==> src/rtl/pp_accumulator.sv <==
// Booth partial-product accumulator: sums 4 sign-extended, weighted partial products (PP_ACCUMULATOR_FAST_EN: 2 per cycle).
// Latency: out_valid 4 cycles after accept (2 with PP_ACCUMULATOR_FAST_EN); one operation in flight at a time.
// Backpressure: DONE holds product/out_valid until out_ready; in_ready only in IDLE.
module pp_accumulator (
    input  logic        clk,
    input  logic        rst_n,
    input  logic        in_valid,
    output logic        in_ready,
    input  logic [8:0]  pp0,
    input  logic [8:0]  pp1,
    input  logic [8:0]  pp2,
    input  logic [8:0]  pp3,
    input  logic        clr,
    output logic [15:0] product,
    output logic        out_valid,
    input  logic        out_ready
);

    typedef enum logic [1:0] {IDLE, ACCUM, DONE} state_t;

    state_t      state, state_nxt;
    logic [8:0]  pp_r [4];
    logic [15:0] acc;
    logic [1:0]  count;
    logic [15:0] step;
    logic        last_step;

`ifdef PP_ACCUMULATOR_FAST_EN
    localparam logic [1:0] COUNT_INC = 2'd2;
    localparam logic [1:0] COUNT_LAST = 2'd2;
`else
    localparam logic [1:0] COUNT_INC = 2'd1;
    localparam logic [1:0] COUNT_LAST = 2'd3;
`endif

    function automatic logic [15:0] weigh(input logic [8:0] p, input logic [1:0] n);
        logic [15:0] ext;
        ext = {{7{p[8]}}, p};
        return ext << {n, 1'b0};
    endfunction

    always_comb begin
        logic [1:0] idx_hi;
        idx_hi = count + 2'd1;
        step   = weigh(pp_r[count], count);
`ifdef PP_ACCUMULATOR_FAST_EN
        step   = step + weigh(pp_r[idx_hi], idx_hi);
`else
        if (idx_hi == 2'd0) step = step + 16'h0000;
`endif
    end

    assign last_step = (count == COUNT_LAST);
    assign in_ready  = (state == IDLE);
    assign out_valid = (state == DONE);
    assign product   = acc;

    always_ff @(posedge clk or negedge rst_n) begin
        if (!rst_n) state <= IDLE;
        else        state <= state_nxt;
    end

    // clr dominates both the accept and the output handshake
    always_comb begin
        state_nxt = state;
        if (clr) begin
            state_nxt = IDLE;
        end else begin
            case (state)
                IDLE:    if (in_valid)  state_nxt = ACCUM;
                ACCUM:   if (last_step) state_nxt = DONE;
                DONE:    if (out_ready) state_nxt = IDLE;
                default: state_nxt = IDLE;
            endcase
        end
    end

    always_ff @(posedge clk or negedge rst_n) begin
        if (!rst_n) begin
            acc   <= 16'h0000;
            count <= 2'd0;
            for (int i = 0; i < 4; i++) pp_r[i] <= 9'h000;
        end else if (clr) begin
            acc   <= 16'h0000;
            count <= 2'd0;
        end else if (state == IDLE && in_valid) begin
            acc     <= 16'h0000;
            count   <= 2'd0;
            pp_r[0] <= pp0;
            pp_r[1] <= pp1;
            pp_r[2] <= pp2;
            pp_r[3] <= pp3;
        end else if (state == ACCUM) begin
            acc   <= acc + step;
            count <= last_step ? 2'd0 : count + COUNT_INC;
        end
    end

endmodule

==> config.mk <==
export PLATFORM = ihp-sg13g2
export DESIGN_NAME = pp_accumulator
export DESIGN_NICKNAME = d
export VERILOG_FILES = /design/src/rtl/pp_accumulator.sv
export SDC_FILE = /design/constraint.sdc
export NUM_CORES = 1
export LEC_CHECK = 0
export BUFFER_PORTS_ARGS = -buffer_cell sg13g2_buf_4
export CELL_PAD_IN_SITES_DETAIL_PLACEMENT = 0
export CELL_PAD_IN_SITES_GLOBAL_PLACEMENT = 1
export CORE_MARGIN = 30
export CORE_UTILIZATION = 49
export CTS_CLUSTER_SIZE = 8
export DETAILED_ROUTE_END_ITERATION = 6
export GPL_TIMING_DRIVEN = 0
export PLACE_DENSITY_LB_ADDON = 0.25
export SYNTH_ARGS = -nofsm -noshare
export SYNTH_HDL_FRONTEND = slang
export SYNTH_SLANG_ARGS = --single-unit
==> constraint.sdc <==
create_clock -name clk -period 5.2 [get_ports clk]
set_input_delay 1.04 -clock clk [delete_from_list [all_inputs] [get_ports clk]]
set_output_delay 1.04 -clock clk [all_outputs]
set_load 0.005 [all_outputs]
---- After elaboration in Yosys (flattened, before gate mapping) ----
Cells that the tools add are included.
word-level totals
  input bits .............................. 41
  register bits ........................... 56
  output and inout port bits .............. 18
  logic and storage cells ................. 39
operators by class
  shift operators ......................... 1
  muxes and demuxes ....................... 15
  $lt $le $gt $ge ......................... 1
  $add $sub $neg .......................... 2
  reduce and logical (&&, ||, !) cells .... 5
  equal/unequal tests ..................... 6
  bitwise gates (word level) .............. 2
operators with widths
  operator             number
  $mux 16              3
  $bmux 9 s2           1
  $mux 9               2
  $add 16x16->16       1
  $mux 2               8
  $shl 16x3->16        1
  $ne 3x2->1 const B   2
  $pmux 2 s3           1
  $eq 2x2->1 const B   2
  $ge 3x3->1 const B   1
  $ne 3x3->1 const B   1
  $not 2->3            1
  $reduce_and 3->1     1
  $reduce_bool 3->1    1
  $add 2x1->2 const B  1
  $eq 2x1->1 const B   1
  $logic_not 2->1      1
  $reduce_and 2->1     1
  $logic_and 1x1->1    1
  $not 1->1            1

---- Longest topological paths before layout ----
Gate-level depths: netlist of run 1.
  depth after elaboration ................. 9
  gate-level depth with buffers ........... 14
  mapped depth without buffers ............ 13

---- Worst setup path after synthesis of run 1 ----
OpenSTA, ideal clock, no wires.
  path type ............................... register to register
  from .................................... register count[0]
  to ...................................... register acc[13] (netlist: product[13])
  data required time ...................... 5.072 ns
  setup time .............................. 0.128 ns
  slack ................................... 3.075 ns
  stages on the path, launching flop included .. 15
  data arrival time ....................... 1.998 ns
  path buffers ............................ 1
  period minus slack after synthesis ...... 2.125 ns
  cells stage by stage .................... dfrbpq_1 buf_16 mux2_1 mux2_1 a221oi_1 nand3_1 o21ai_1 a221oi_1 o21ai_1 a221oi_1 or4_1 nand3_1 xor2_1 a21oi_1 o21ai_1
between the ends
  longest elaborated chain between the ends .. 9
RTL lines
  what                                        RTL line  text
  from (decl)                                 24        logic [1:0] count;
  from (signal assigned)                      95        count <= last_step ? 2'd0 : count + COUNT_INC;
  $not 2->3 (not written as such)             45        step = weigh(pp_r[count], count);
  $bmux 9 s2                                  45
  $mux 9 (not written as such) (2 in series)  45
  $shl 16x3->16 (*)                           39        return ext << {n, 1'b0};
  $add 16x16->16 (*)                          94        acc <= acc + step;
  $mux 16 (*)                                 93        end else if (state == ACCUM) begin
  $mux 16 (*)                                 86        end else if (state == IDLE && in_valid) begin
  $mux 16 (*)                                 83        end else if (clr) begin
  to (signal assigned)                        94
  to (decl)                                   23        logic [15:0] acc;
Every way passes the cells marked *; elsewhere a longest branch is shown, timed or not. The select of a mux whose other input is x is not followed.
A chain may end at the register's enable or synchronous reset.

---- Final worst setup path of run 1 ----
  from .................................... register count[1]
  to ...................................... register acc[13] (netlist: product[13])
The elaborated chain is that of the path after synthesis.

==> results.py, run 1 <==
metrics = {
    "final_layout": {
        "drive_gt1_share_pct": 17.4,
        "area_growth_pct": 19.7,
        "fillers": 607,
        "seqCellArea_sq_um": 2740,
        "n_antenna_cell": 0,
        "multiInputGateArea_sq_um": 2760,
        "fin_area_sq_um": 6910,
        "nNetsFinal": 462,
    },
    "timing": {
        "worst_pin_slew_ps": 305,
        "rsz0062_at_grt": "no",
        "period_share_pct": 48.9,
        "layout_min_cycle_time_ps": 2540,
        "setup_viol": 0,
        "fin_worst_skew_ps": 7.80,
        "hold_viol_final": 0,
        "slew_headroom_pct": 87.8,
        "drv_fanout": 0,
        "fmax_ghz": 0.393,
        "finalSetupTns_ps": 0,
        "slew_violations": 0,
    },
    "synth": {
        "synth_area_sq_um": 5770,
        "synth.distinct_cells": 32,
        "yosysTopAreaCell": "dfrbpq_1",
        "synth_ff_type": "dfrbpq_1",
        "syn_avg_cell_area_sq_um": 17.5,
        "postSynthNetCount": 370,
        "ys_warn_count": 1,
        "synth_cells": 329,
        "synth.yosys.seq_area_share_pct": 47.6,
        "synth_area_leaders": "dfrbpq_1 48%, mux2_1 14%, nand2_1 3.5%, o21ai_1 3.5%, a21oi_1 3.0%",
        "ys_ff_latch": 56,
        "synth_top_cell_area_share_pct": 47.6,
    },
    "clock_tree": {
        "htreeDepth": 3,
        "cts_sinks": 56,
        "cts_resized": 0,
        "clockBufferDepth": 2,
        "cts_tree": "done",
        "cts-root-buf": "buf_4",
        "cts.clk_slew.worst_paths_ps": 50,
        "clock_latency_ps": 230,
        "numCtsBuffers": 9,
        "cts_hold_buf": 0,
        "cts_setup_buffers": 0,
    },
    "route": {
        "viasPerCell": 6.03,
        "wl_mm": 11.5,
        "wl_per_cell_um": 27.5,
        "drc": 0,
        "route.metal4.wl_um": 159,
        "wl_metal2_mm": 5.98,
        "ant_nets": 0,
        "num_vias": 2526,
        "wl_metal3_mm": 5.40,
        "drtIter0Drc": 96,
        "firstDrtPassIters": 4,
    },
    "global_route": {
        "grt_pass1_vias": 2718,
        "grt_max_degree": 9,
        "grt_pass1_wl_mm": 18.1,
        "gr-usage-all-layers_pct": 5.67,
        "grt_overflow": 0,
        "antenna_found_initial": 0,
    },
    "power_and_ir_drop": {
        "p_leak_nw": 325,
        "p_per_area_nw_per_um2": 156,
        "vdd_drop_max_mv": 1.43,
    },
    "die": {
        "rows": 28,
        "pin_count": 59,
        "die_x_um": 169,
        "n_tap_cell": 0,
        "initial_utilization_pct": 50.5,
        "dieArea_sq_um": 28400,
        "core_area_sq_um": 11400,
        "die_h_um": 169,
    },
    "setup_path": {
        "cp_cell_sequence": "buf_4 > buf_1 > inv_1 > buf_1 > and2_1 > a221oi_1 > nand3_1 > o21ai_1 > a221oi_1 > o21ai_1 > a221oi_1 > or4_1 > nand3_1 > xor2_1 > a21oi_1 > o21ai_1",
        "startpoint_type": "register",
        "path_class": "register to register",
        "path_buf_inv": 4,
        "cp_slowest_cell": "a221oi_1",
        "critPathCaptureType": "register",
        "crit_fanout": 8,
        "critPathTopFamily": "compound AO/OA/AOI/OAI gates",
        "worstPathArrival_ps": 2650,
        "max_stage_delay_ps": 230,
        "required_ps": 5310,
    },
    "placed_design": {
        "hpwl_mm": 9.38,
        "port_buffers": 58,
        "gp_congestion": 0.504,
        "place_area_sq_um": 6780,
    },
    "status": {
        "status": "complete, no violations",
    },
    "min_path": {
        "min_path_type": "register to register",
    },
    "run": {
        "max-cap-violations": 0,
    },
}
-- synth_stat cells, types with 6 or more instances --
cell type / number
a21o_1: 8
a21oi_1: 19
a22oi_1: 11
and2_1: 6
buf_1: 10
dfrbpq_1: 56
inv_1: 21
mux2_1: 46
nand2_1: 28
nand2b_1: 7
nand3_1: 12
nor2_1: 23
nor2b_1: 9
nor3_1: 9
o21ai_1: 22
xnor2_1: 9
-- power breakdown --
part | switching (mW) | internal, mW | total, mW
Combinational | 0.102 | 0.124 | 0.227
Sequential | 0.0336 | 0.663 | 0.697
Clock | 0.0867 | 0.0639 | 0.151
Total | 0.223 | 0.851 | 1.07
-- final timing paths --
| kind | slack [ps] | depth (start not counted) | endpoint | startpoint |
|---|---|---|---|---|
| worst max-delay path | 2660 | 16 | product[13] | count[1] |
| worst min-delay path | 320 | 2 | product[7] | product[7] |
| worst max register to register | 2660 | 16 | product[13] | count[1] |
| worst min register to register | 320 | 2 | product[7] | product[7] |
| max in group asynchronous | 3250 | 5 | pp_r[15] | rst_n |
| min in group asynchronous | 1180 | 2 | product[8] | rst_n |
-- worst register-to-register path, stage delays in order (launching register included) --
cell      delay [ps]
dfrbpq_1         180
buf_4             90
buf_1            180
inv_1             80
buf_1            140
and2_1           120
a221oi_1         230
nand3_1          160
o21ai_1          140
a221oi_1         120
o21ai_1          220
a221oi_1         140
or4_1            220
nand3_1           80
xor2_1           140
a21oi_1           90
o21ai_1           90
-- flip-flops by register name, indices dropped and copies added, names as in the netlist --
signal and cells:
count 2, pp_r 36, product 16, state 2
-- layer usage --
metal | vias to the layer above | track usage [%] | share of wire, %
Metal5 | - | 0 | 0
Metal4 | 0 | 0 | 1.4
Metal3 | 27 | 9.57 | 47
Metal2 | 1116 | 13.5 | 52
Metal1 | 1383 | - | -
-- cell families (layout without fill, tap and decap cells) --
logic type	after synthesis	in the layout	share of synthesized area, %
buffers and inverters	35	125	4.59
and+or+nand+nor	112	112	16.9
AOI/OAI and AO/OA	65	65	11.5
xor gates and xnor gates	12	12	3.02
muxes	49	49	16.4
DFF	56	56	47.6
-- through the flow --
| stage | total power [mW] | utilization (%) | cells | hold WS (ps) | worst slack (ps) |
|---|---|---|---|---|---|
| CTS | 1.08 | 60.4 | 419 | 324 | 2670 |
| finish | 1.07 | 60.4 | 419 | 319 | 2660 |
| detailed placement | 0.933 | 59.3 | 410 | 308 | 2680 |
| global placement | 0.922 | 57.8 | 387 | 300 | 2840 |
| floorplan | 0.849 | - | 329 | 288 | 3070 |
| global route | 1.12 | 60.4 | 419 | 331 | 2380 |
-- layout by cell type (no fill, tap or decap) --
master,Yosys,routed
nor2_1,23,23
mux4_1,3,3
a22oi_1,11,11
buf_1,10,33
buf_16,1,1
xor2_1,3,3
nor4_1,2,2
nand2_1,28,28
o21ai_1,22,22
nor3_2,1,1
a21oi_2,1,1
or4_1,1,1
a21oi_1,19,19
nor2b_1,9,9
a221oi_1,4,4
dfrbpq_1,56,56
mux2_1,46,46
buf_4,1,68
a21o_1,8,8
nand2b_1,7,7
nand3_1,12,12
or2_1,4,4
or3_1,1,1
and2_1,6,6
nor3_1,9,9
xnor2_1,9,9
nand4_1,3,3
and3_1,1,1
inv_1,21,21
nand3b_1,4,4
and4_1,1,1
buf_2,2,2
-- cell type report --
class / instances / share of cell area (%)
Buffer: 14 / 2.18
Multi-Input combinational cell: 238 / 40.0
Inverter: 21 / 1.65
Sequential cell: 56 / 39.7
Timing Repair Buffer: 81 / 14.6
Clock buffer: 9 / 1.89
Power figures use the tool's default switching activity.
==> run 2: changes to the inputs <==
- ABC_AREA: not set -> 1
- CORE_UTILIZATION: 49 -> 45
- clock period: 5.2 -> 2.6 ns (I/O delays scaled with it)
==> results.py, run 2 <==
metrics = {
    "status": {
        "status": "complete, no violations",
    },
    "global_route": {
        "grt_overflow": 0,
        "antenna_found_initial": 0,
        "grt_max_degree": 9,
        "grt_pass1_wl_mm": 19.9,
        "grt_pass1_vias": 2992,
        "gr-usage-all-layers_pct": 5.78,
    },
    "route": {
        "viasPerCell": 5.90,
        "drtIter0Drc": 115,
        "wl_per_cell_um": 26.7,
        "num_vias": 2880,
        "ant_nets": 0,
        "wl_mm": 13.0,
        "firstDrtPassIters": 4,
        "drc": 0,
    },
    "timing": {
        "setup_viol": 0,
        "holdWs_ps": 307,
        "slew_violations": 0,
        "timing.final.ws_setup_ps": 218,
        "slew_headroom_pct": 89.3,
        "drv_fanout": 0,
        "worst_pin_slew_ps": 269,
        "fmax_ghz": 0.420,
        "fin_worst_skew_ps": 10.1,
        "hold_viol_final": 0,
        "layout_min_cycle_time_ps": 2380,
        "period_share_pct": 91.6,
    },
    "final_layout": {
        "nNetsFinal": 531,
        "layout_commonest_cell": "buf_4",
        "area_growth_pct": 21.1,
        "fillers": 772,
        "n_antenna_cell": 0,
        "seqCellArea_sq_um": 2750,
        "largest_reg_flops": 36,
        "multiInputGateArea_sq_um": 2850,
        "stdcell_count": 488,
        "fin_util_pct": 55.8,
        "drive_gt1_share_pct": 23.6,
        "top_register": "pp_r",
        "final_cell_mix": "69 x buf_4, 56 x nand2_1, 55 x dfrbpq_1, 37 x buf_1, 35 x inv_1",
    },
    "setup_path": {
        "worst-r2r-setup-slack_ps": 220,
        "path_class": "register to register",
        "r2r-start": "count[0]",
        "required_ps": 2720,
        "startpoint_type": "register",
        "path_common_cell": "nand2_2",
        "max_stage_delay_ps": 210,
        "cp_slowest_cell": "dfrbpq_2",
        "rr_worst_depth": 28,
        "worstPathArrival_ps": 2500,
        "crit_fanout": 8,
        "r2r-end": "product[14]",
        "critPathCaptureType": "register",
        "critPathLaunch": "count[0]",
    },
    "clock_tree": {
        "numCtsBuffers": 9,
        "cts-root-buf": "buf_4",
        "clock_latency_ps": 240,
        "htreeDepth": 3,
        "cts_sinks": 56,
        "cts_tree": "done",
        "cts.clk_slew.worst_paths_ps": 60,
        "clockBufferDepth": 2,
    },
    "min_path": {
        "hp-start": "pp_r[19]",
        "holdPathEnd": "pp_r[19]",
        "min_path_type": "register to register",
        "worstHoldPathCells": 2,
    },
    "die": {
        "rows": 30,
        "die_x_um": 176,
        "dieArea_sq_um": 30900,
        "pin_count": 59,
        "n_tap_cell": 0,
        "die_h_um": 176,
        "core_area_sq_um": 13100,
        "initial_utilization_pct": 46.1,
    },
    "power_and_ir_drop": {
        "p_leak_nw": 400,
        "p_per_area_nw_per_um2": 388,
        "vdd_drop_max_mv": 3.86,
    },
    "synth": {
        "yosysTopAreaCell": "dfrbpq_1",
        "postSynthNetCount": 428,
        "synth_ff_type": "dfrbpq_1",
        "synth.yosys.seq_area_share_pct": 45.5,
        "synth.most_common_cell": "nand2_1",
        "synth_top_cell_area_share_pct": 45.5,
        "ys_ff_latch": 56,
        "synth.distinct_cells": 30,
        "synth_area_sq_um": 6030,
        "synth_commonest_cells": "57 x nand2_1, 56 x dfrbpq_1, 35 x inv_1, 34 x mux2_1, 34 x o21ai_1",
        "synth_cells": 387,
        "ys_warn_count": 1,
        "syn_avg_cell_area_sq_um": 15.6,
        "synth_area_leaders": "dfrbpq_1 46%, mux2_1 10%, nand2_1 6.9%, o21ai_1 5.1%, nand3_1 4.5%",
    },
    "placed_design": {
        "post-place-cells": 466,
        "port_buffers": 58,
        "gp_congestion": 0.518,
        "pre_cts_ws_ps": 7.49,
        "hpwl_mm": 10.6,
    },
    "run": {
        "max-cap-violations": 0,
    },
}
[run 2: changes by cell type after synthesis, moves of 9 or more]
| cell | delta |
|---|---|
| mux2_1 | -12 |
| nand3_1 | +18 |
| inv_1 | +14 |
| nand2b_1 | +9 |
| o21ai_1 | +12 |
| nand2_1 | +29 |
| nand2_2 | +19 |
[run 2: how the worst max path moves through the flow]
stage | end | slack, ps | depth (start not counted)
finish | product[14] | 220 | 28
global placement | product[14] | 270 | 27
CTS | product[14] | 30 | 24
detailed placement | product[14] | 7 | 28
floorplan | product[14] | 630 | 29
global route | product[14] | -4 | 31
[run 2: logic make-up after synthesis]
| family | Yosys count | synth area share, % |
|---|---|---|
| buffers and inverters | 53 | 7.47 |
| xor gates and xnor gates | 5 | 1.20 |
| and+or+nand+nor | 176 | 25.6 |
| AOI/OAI and AO/OA | 63 | 9.93 |
| DFF | 56 | 45.5 |
| muxes | 34 | 10.2 |
[run 2: per-stage QoR]
step	TNS [ps]	power, mW	instance area (sq um)
final	0	2.83	7300
after floorplan	0	2.21	6030
after detailed placement	0	2.51	7020
after CTS	0	2.82	7160
after global placement	0	2.46	6870
after global routing	-4.18	3.00	7300
[run 2: power breakdown]
| group | total [mW] | internal [mW] | switching [mW] |
|---|---|---|---|
| Sequential | 1.57 | 1.48 | 0.0904 |
| Clock | 0.311 | 0.128 | 0.183 |
| Combinational | 0.944 | 0.467 | 0.477 |
| Total | 2.83 | 2.08 | 0.750 |
[run 2: layer usage]
layer / part of all wire (%) / GRT usage [%] / wire length [um] / vias up
Metal4: 2.9 / 0 / 380 / 0
Metal5: 0 / 0 / 0 / -
Metal3: 49 / 9.98 / 6330 / 56
Metal2: 48 / 13.5 / 6300 / 1294
Metal1: - / - / - / 1530
[run 2: area by class of cell]
class	instances	area share, %
inverter	39	3.21
timing repair buffer	92	15.3
sequential	56	37.6
clock buffer	9	1.79
buffer	14	3.01
multi-input combinational	278	39.0
[run 2: timing repair]
item | 4_1_cts | 5_1_grt
setup buffers | 1 | 12
resized for setup | 0 | 14
hold buffers | 0 | 0
endpoints found under the setup margin | 1 | 4
pin swaps | 1 | 9
[run 2: critical path: cells and delay by family (launching register included)]
kind | cells | cell delay (ps)
XOR/XNOR | 1 | 150
buffers and inverters | 3 | 250
flip-flops | 1 | 210
AND/OR/NAND/NOR | 24 | 1630
==> run 3: changes to the inputs <==
- REMOVE_ABC_BUFFERS: not set -> 1
==> results.py, run 3 (synthesis results as in run 2) <==
metrics = {
    "placed_design": {
        "gp_congestion": 0.519,
        "post-place-cells": 463,
        "hpwl_mm": 10.1,
        "port_buffers": 58,
    },
    "timing": {
        "slew_violations": 0,
        "drv_fanout": 0,
        "layout_min_cycle_time_ps": 2380,
        "hold_viol_final": 0,
        "worst_pin_slew_ps": 291,
        "period_share_pct": 91.7,
        "setup_viol": 0,
        "slew_headroom_pct": 88.4,
        "finalSetupTns_ps": 0,
        "fin_worst_skew_ps": 8.89,
        "fmax_ghz": 0.419,
    },
    "route": {
        "drtIter0Drc": 110,
        "wl_metal3_mm": 5.99,
        "viasPerCell": 5.81,
        "ant_nets": 0,
        "route.metal4.wl_um": 148,
        "wl_per_cell_um": 25.9,
        "wl_mm": 12.5,
        "wl_metal2_mm": 6.39,
        "num_vias": 2813,
        "firstDrtPassIters": 4,
        "drc": 0,
    },
    "die": {
        "dieArea_sq_um": 30900,
        "core_area_sq_um": 13100,
        "initial_utilization_pct": 46.1,
        "n_tap_cell": 0,
        "die_x_um": 176,
        "rows": 30,
        "die_h_um": 176,
        "pin_count": 59,
    },
    "final_layout": {
        "fillers": 743,
        "nNetsFinal": 527,
        "top_register": "pp_r",
        "area_growth_pct": 19.2,
        "stdcell_count": 484,
        "final_cell_mix": "70 x buf_4, 55 x nand2_1, 54 x dfrbpq_1, 38 x buf_1, 35 x inv_1",
        "largest_reg_flops": 36,
        "layout_commonest_cell": "buf_4",
        "n_antenna_cell": 0,
        "drive_gt1_share_pct": 23.1,
    },
    "setup_path": {
        "cp_slowest_cell": "dfrbpq_2",
        "crit_fanout": 8,
        "worstPathArrival_ps": 2500,
        "path_common_cell": "nand2_2",
        "critPathCaptureType": "register",
        "rr_worst_depth": 29,
        "critPathTopFamily": "simple AND/OR/NAND/NOR gates",
        "path_buf_inv": 3,
        "r2r-end": "product[15]",
        "critPathLaunch": "count[0]",
        "required_ps": 2720,
        "worst-r2r-setup-slack_ps": 220,
        "r2r-start": "count[0]",
        "path_class": "register to register",
        "max_stage_delay_ps": 220,
        "startpoint_type": "register",
    },
    "clock_tree": {
        "cts-root-buf": "buf_4",
        "clockBufferDepth": 2,
        "htreeDepth": 3,
        "numCtsBuffers": 9,
        "cts.clk_slew.worst_paths_ps": 50,
        "cts_tree": "done",
        "cts_sinks": 56,
        "cts_hold_buf": 0,
        "clock_latency_ps": 240,
    },
    "min_path": {
        "min_path_type": "register to register",
        "holdPathEnd": "pp_r[19]",
        "hp-start": "pp_r[19]",
        "worstHoldPathCells": 2,
    },
    "power_and_ir_drop": {
        "p_leak_nw": 411,
        "p_per_area_nw_per_um2": 392,
        "p_total_mw": 2.81,
        "vdd_drop_max_mv": 9.01,
    },
    "global_route": {
        "grt_max_degree": 9,
        "antenna_found_initial": 0,
        "grt_pass1_wl_mm": 19.0,
        "grt_pass1_vias": 2894,
        "grt_overflow": 0,
        "gr-usage-all-layers_pct": 5.49,
    },
    "status": {
        "status": "complete, no violations",
    },
    "run": {
        "max-cap-violations": 0,
    },
}
==> run 3: area by class of cell <==
| class | instances | area [sq um] | area share, % |
|---|---|---|---|
| clock buffer | 9 | 131 | 1.82 |
| inverter | 39 | 234 | 3.26 |
| multi-input combinational | 278 | 2850 | 39.7 |
| sequential | 56 | 2750 | 38.3 |
| timing repair buffer | 102 | 1220 | 17.0 |
==> run 3: worst max path at each step <==
stage / endpoint / slack [ps] / cells past startpoint
floorplan: product[14] / 350 / 28
global placement: product[14] / -130 / 23
detailed placement: product[14] / -320 / 31
CTS: product[14] / 10 / 30
global route: product[15] / -50 / 30
finish: product[15] / 220 / 29
==> run 3: power by group <==
part           switching (mW)  internal, mW
clock network           0.179         0.128
logic                   0.473         0.455
registers              0.0937          1.48
==> run 3: layer usage <==
layer / up-vias / share of wire, % / GRT usage [%]
Metal1: 1524 / - / -
Metal2: 1259 / 51 / 12.8
Metal3: 30 / 48 / 9.52
Metal4: 0 / 1.2 / 0
Metal5: - / 0 / 0
==> run 3: stage by stage <==
| stage | utilization [%] | hold WS, ps | area, sq um | setup WS, ps |
|---|---|---|---|---|
| global placement | 50.9 | 288 | 6650 | -126 |
| detailed placement | 52.7 | 292 | 6880 | -323 |
| global route | 55.0 | 327 | 7180 | -51.4 |
| floorplan | - | 269 | 5810 | 347 |
| CTS | 53.7 | 307 | 7010 | 12.8 |
| finish | 55.0 | 304 | 7180 | 216 |
==> run 3: worst min-delay path, cell delays in order (launching register included) <==
cell      delay, ps
dfrbpq_1        170
inv_1            50
a21oi_1          50
==> run 3: what timing repair did <==
item                                    4_1_cts  5_1_grt
endpoints found under the setup margin        6        5
setup buffers                                 0       16
pin swaps                                     0        7
resized for setup                             5       16
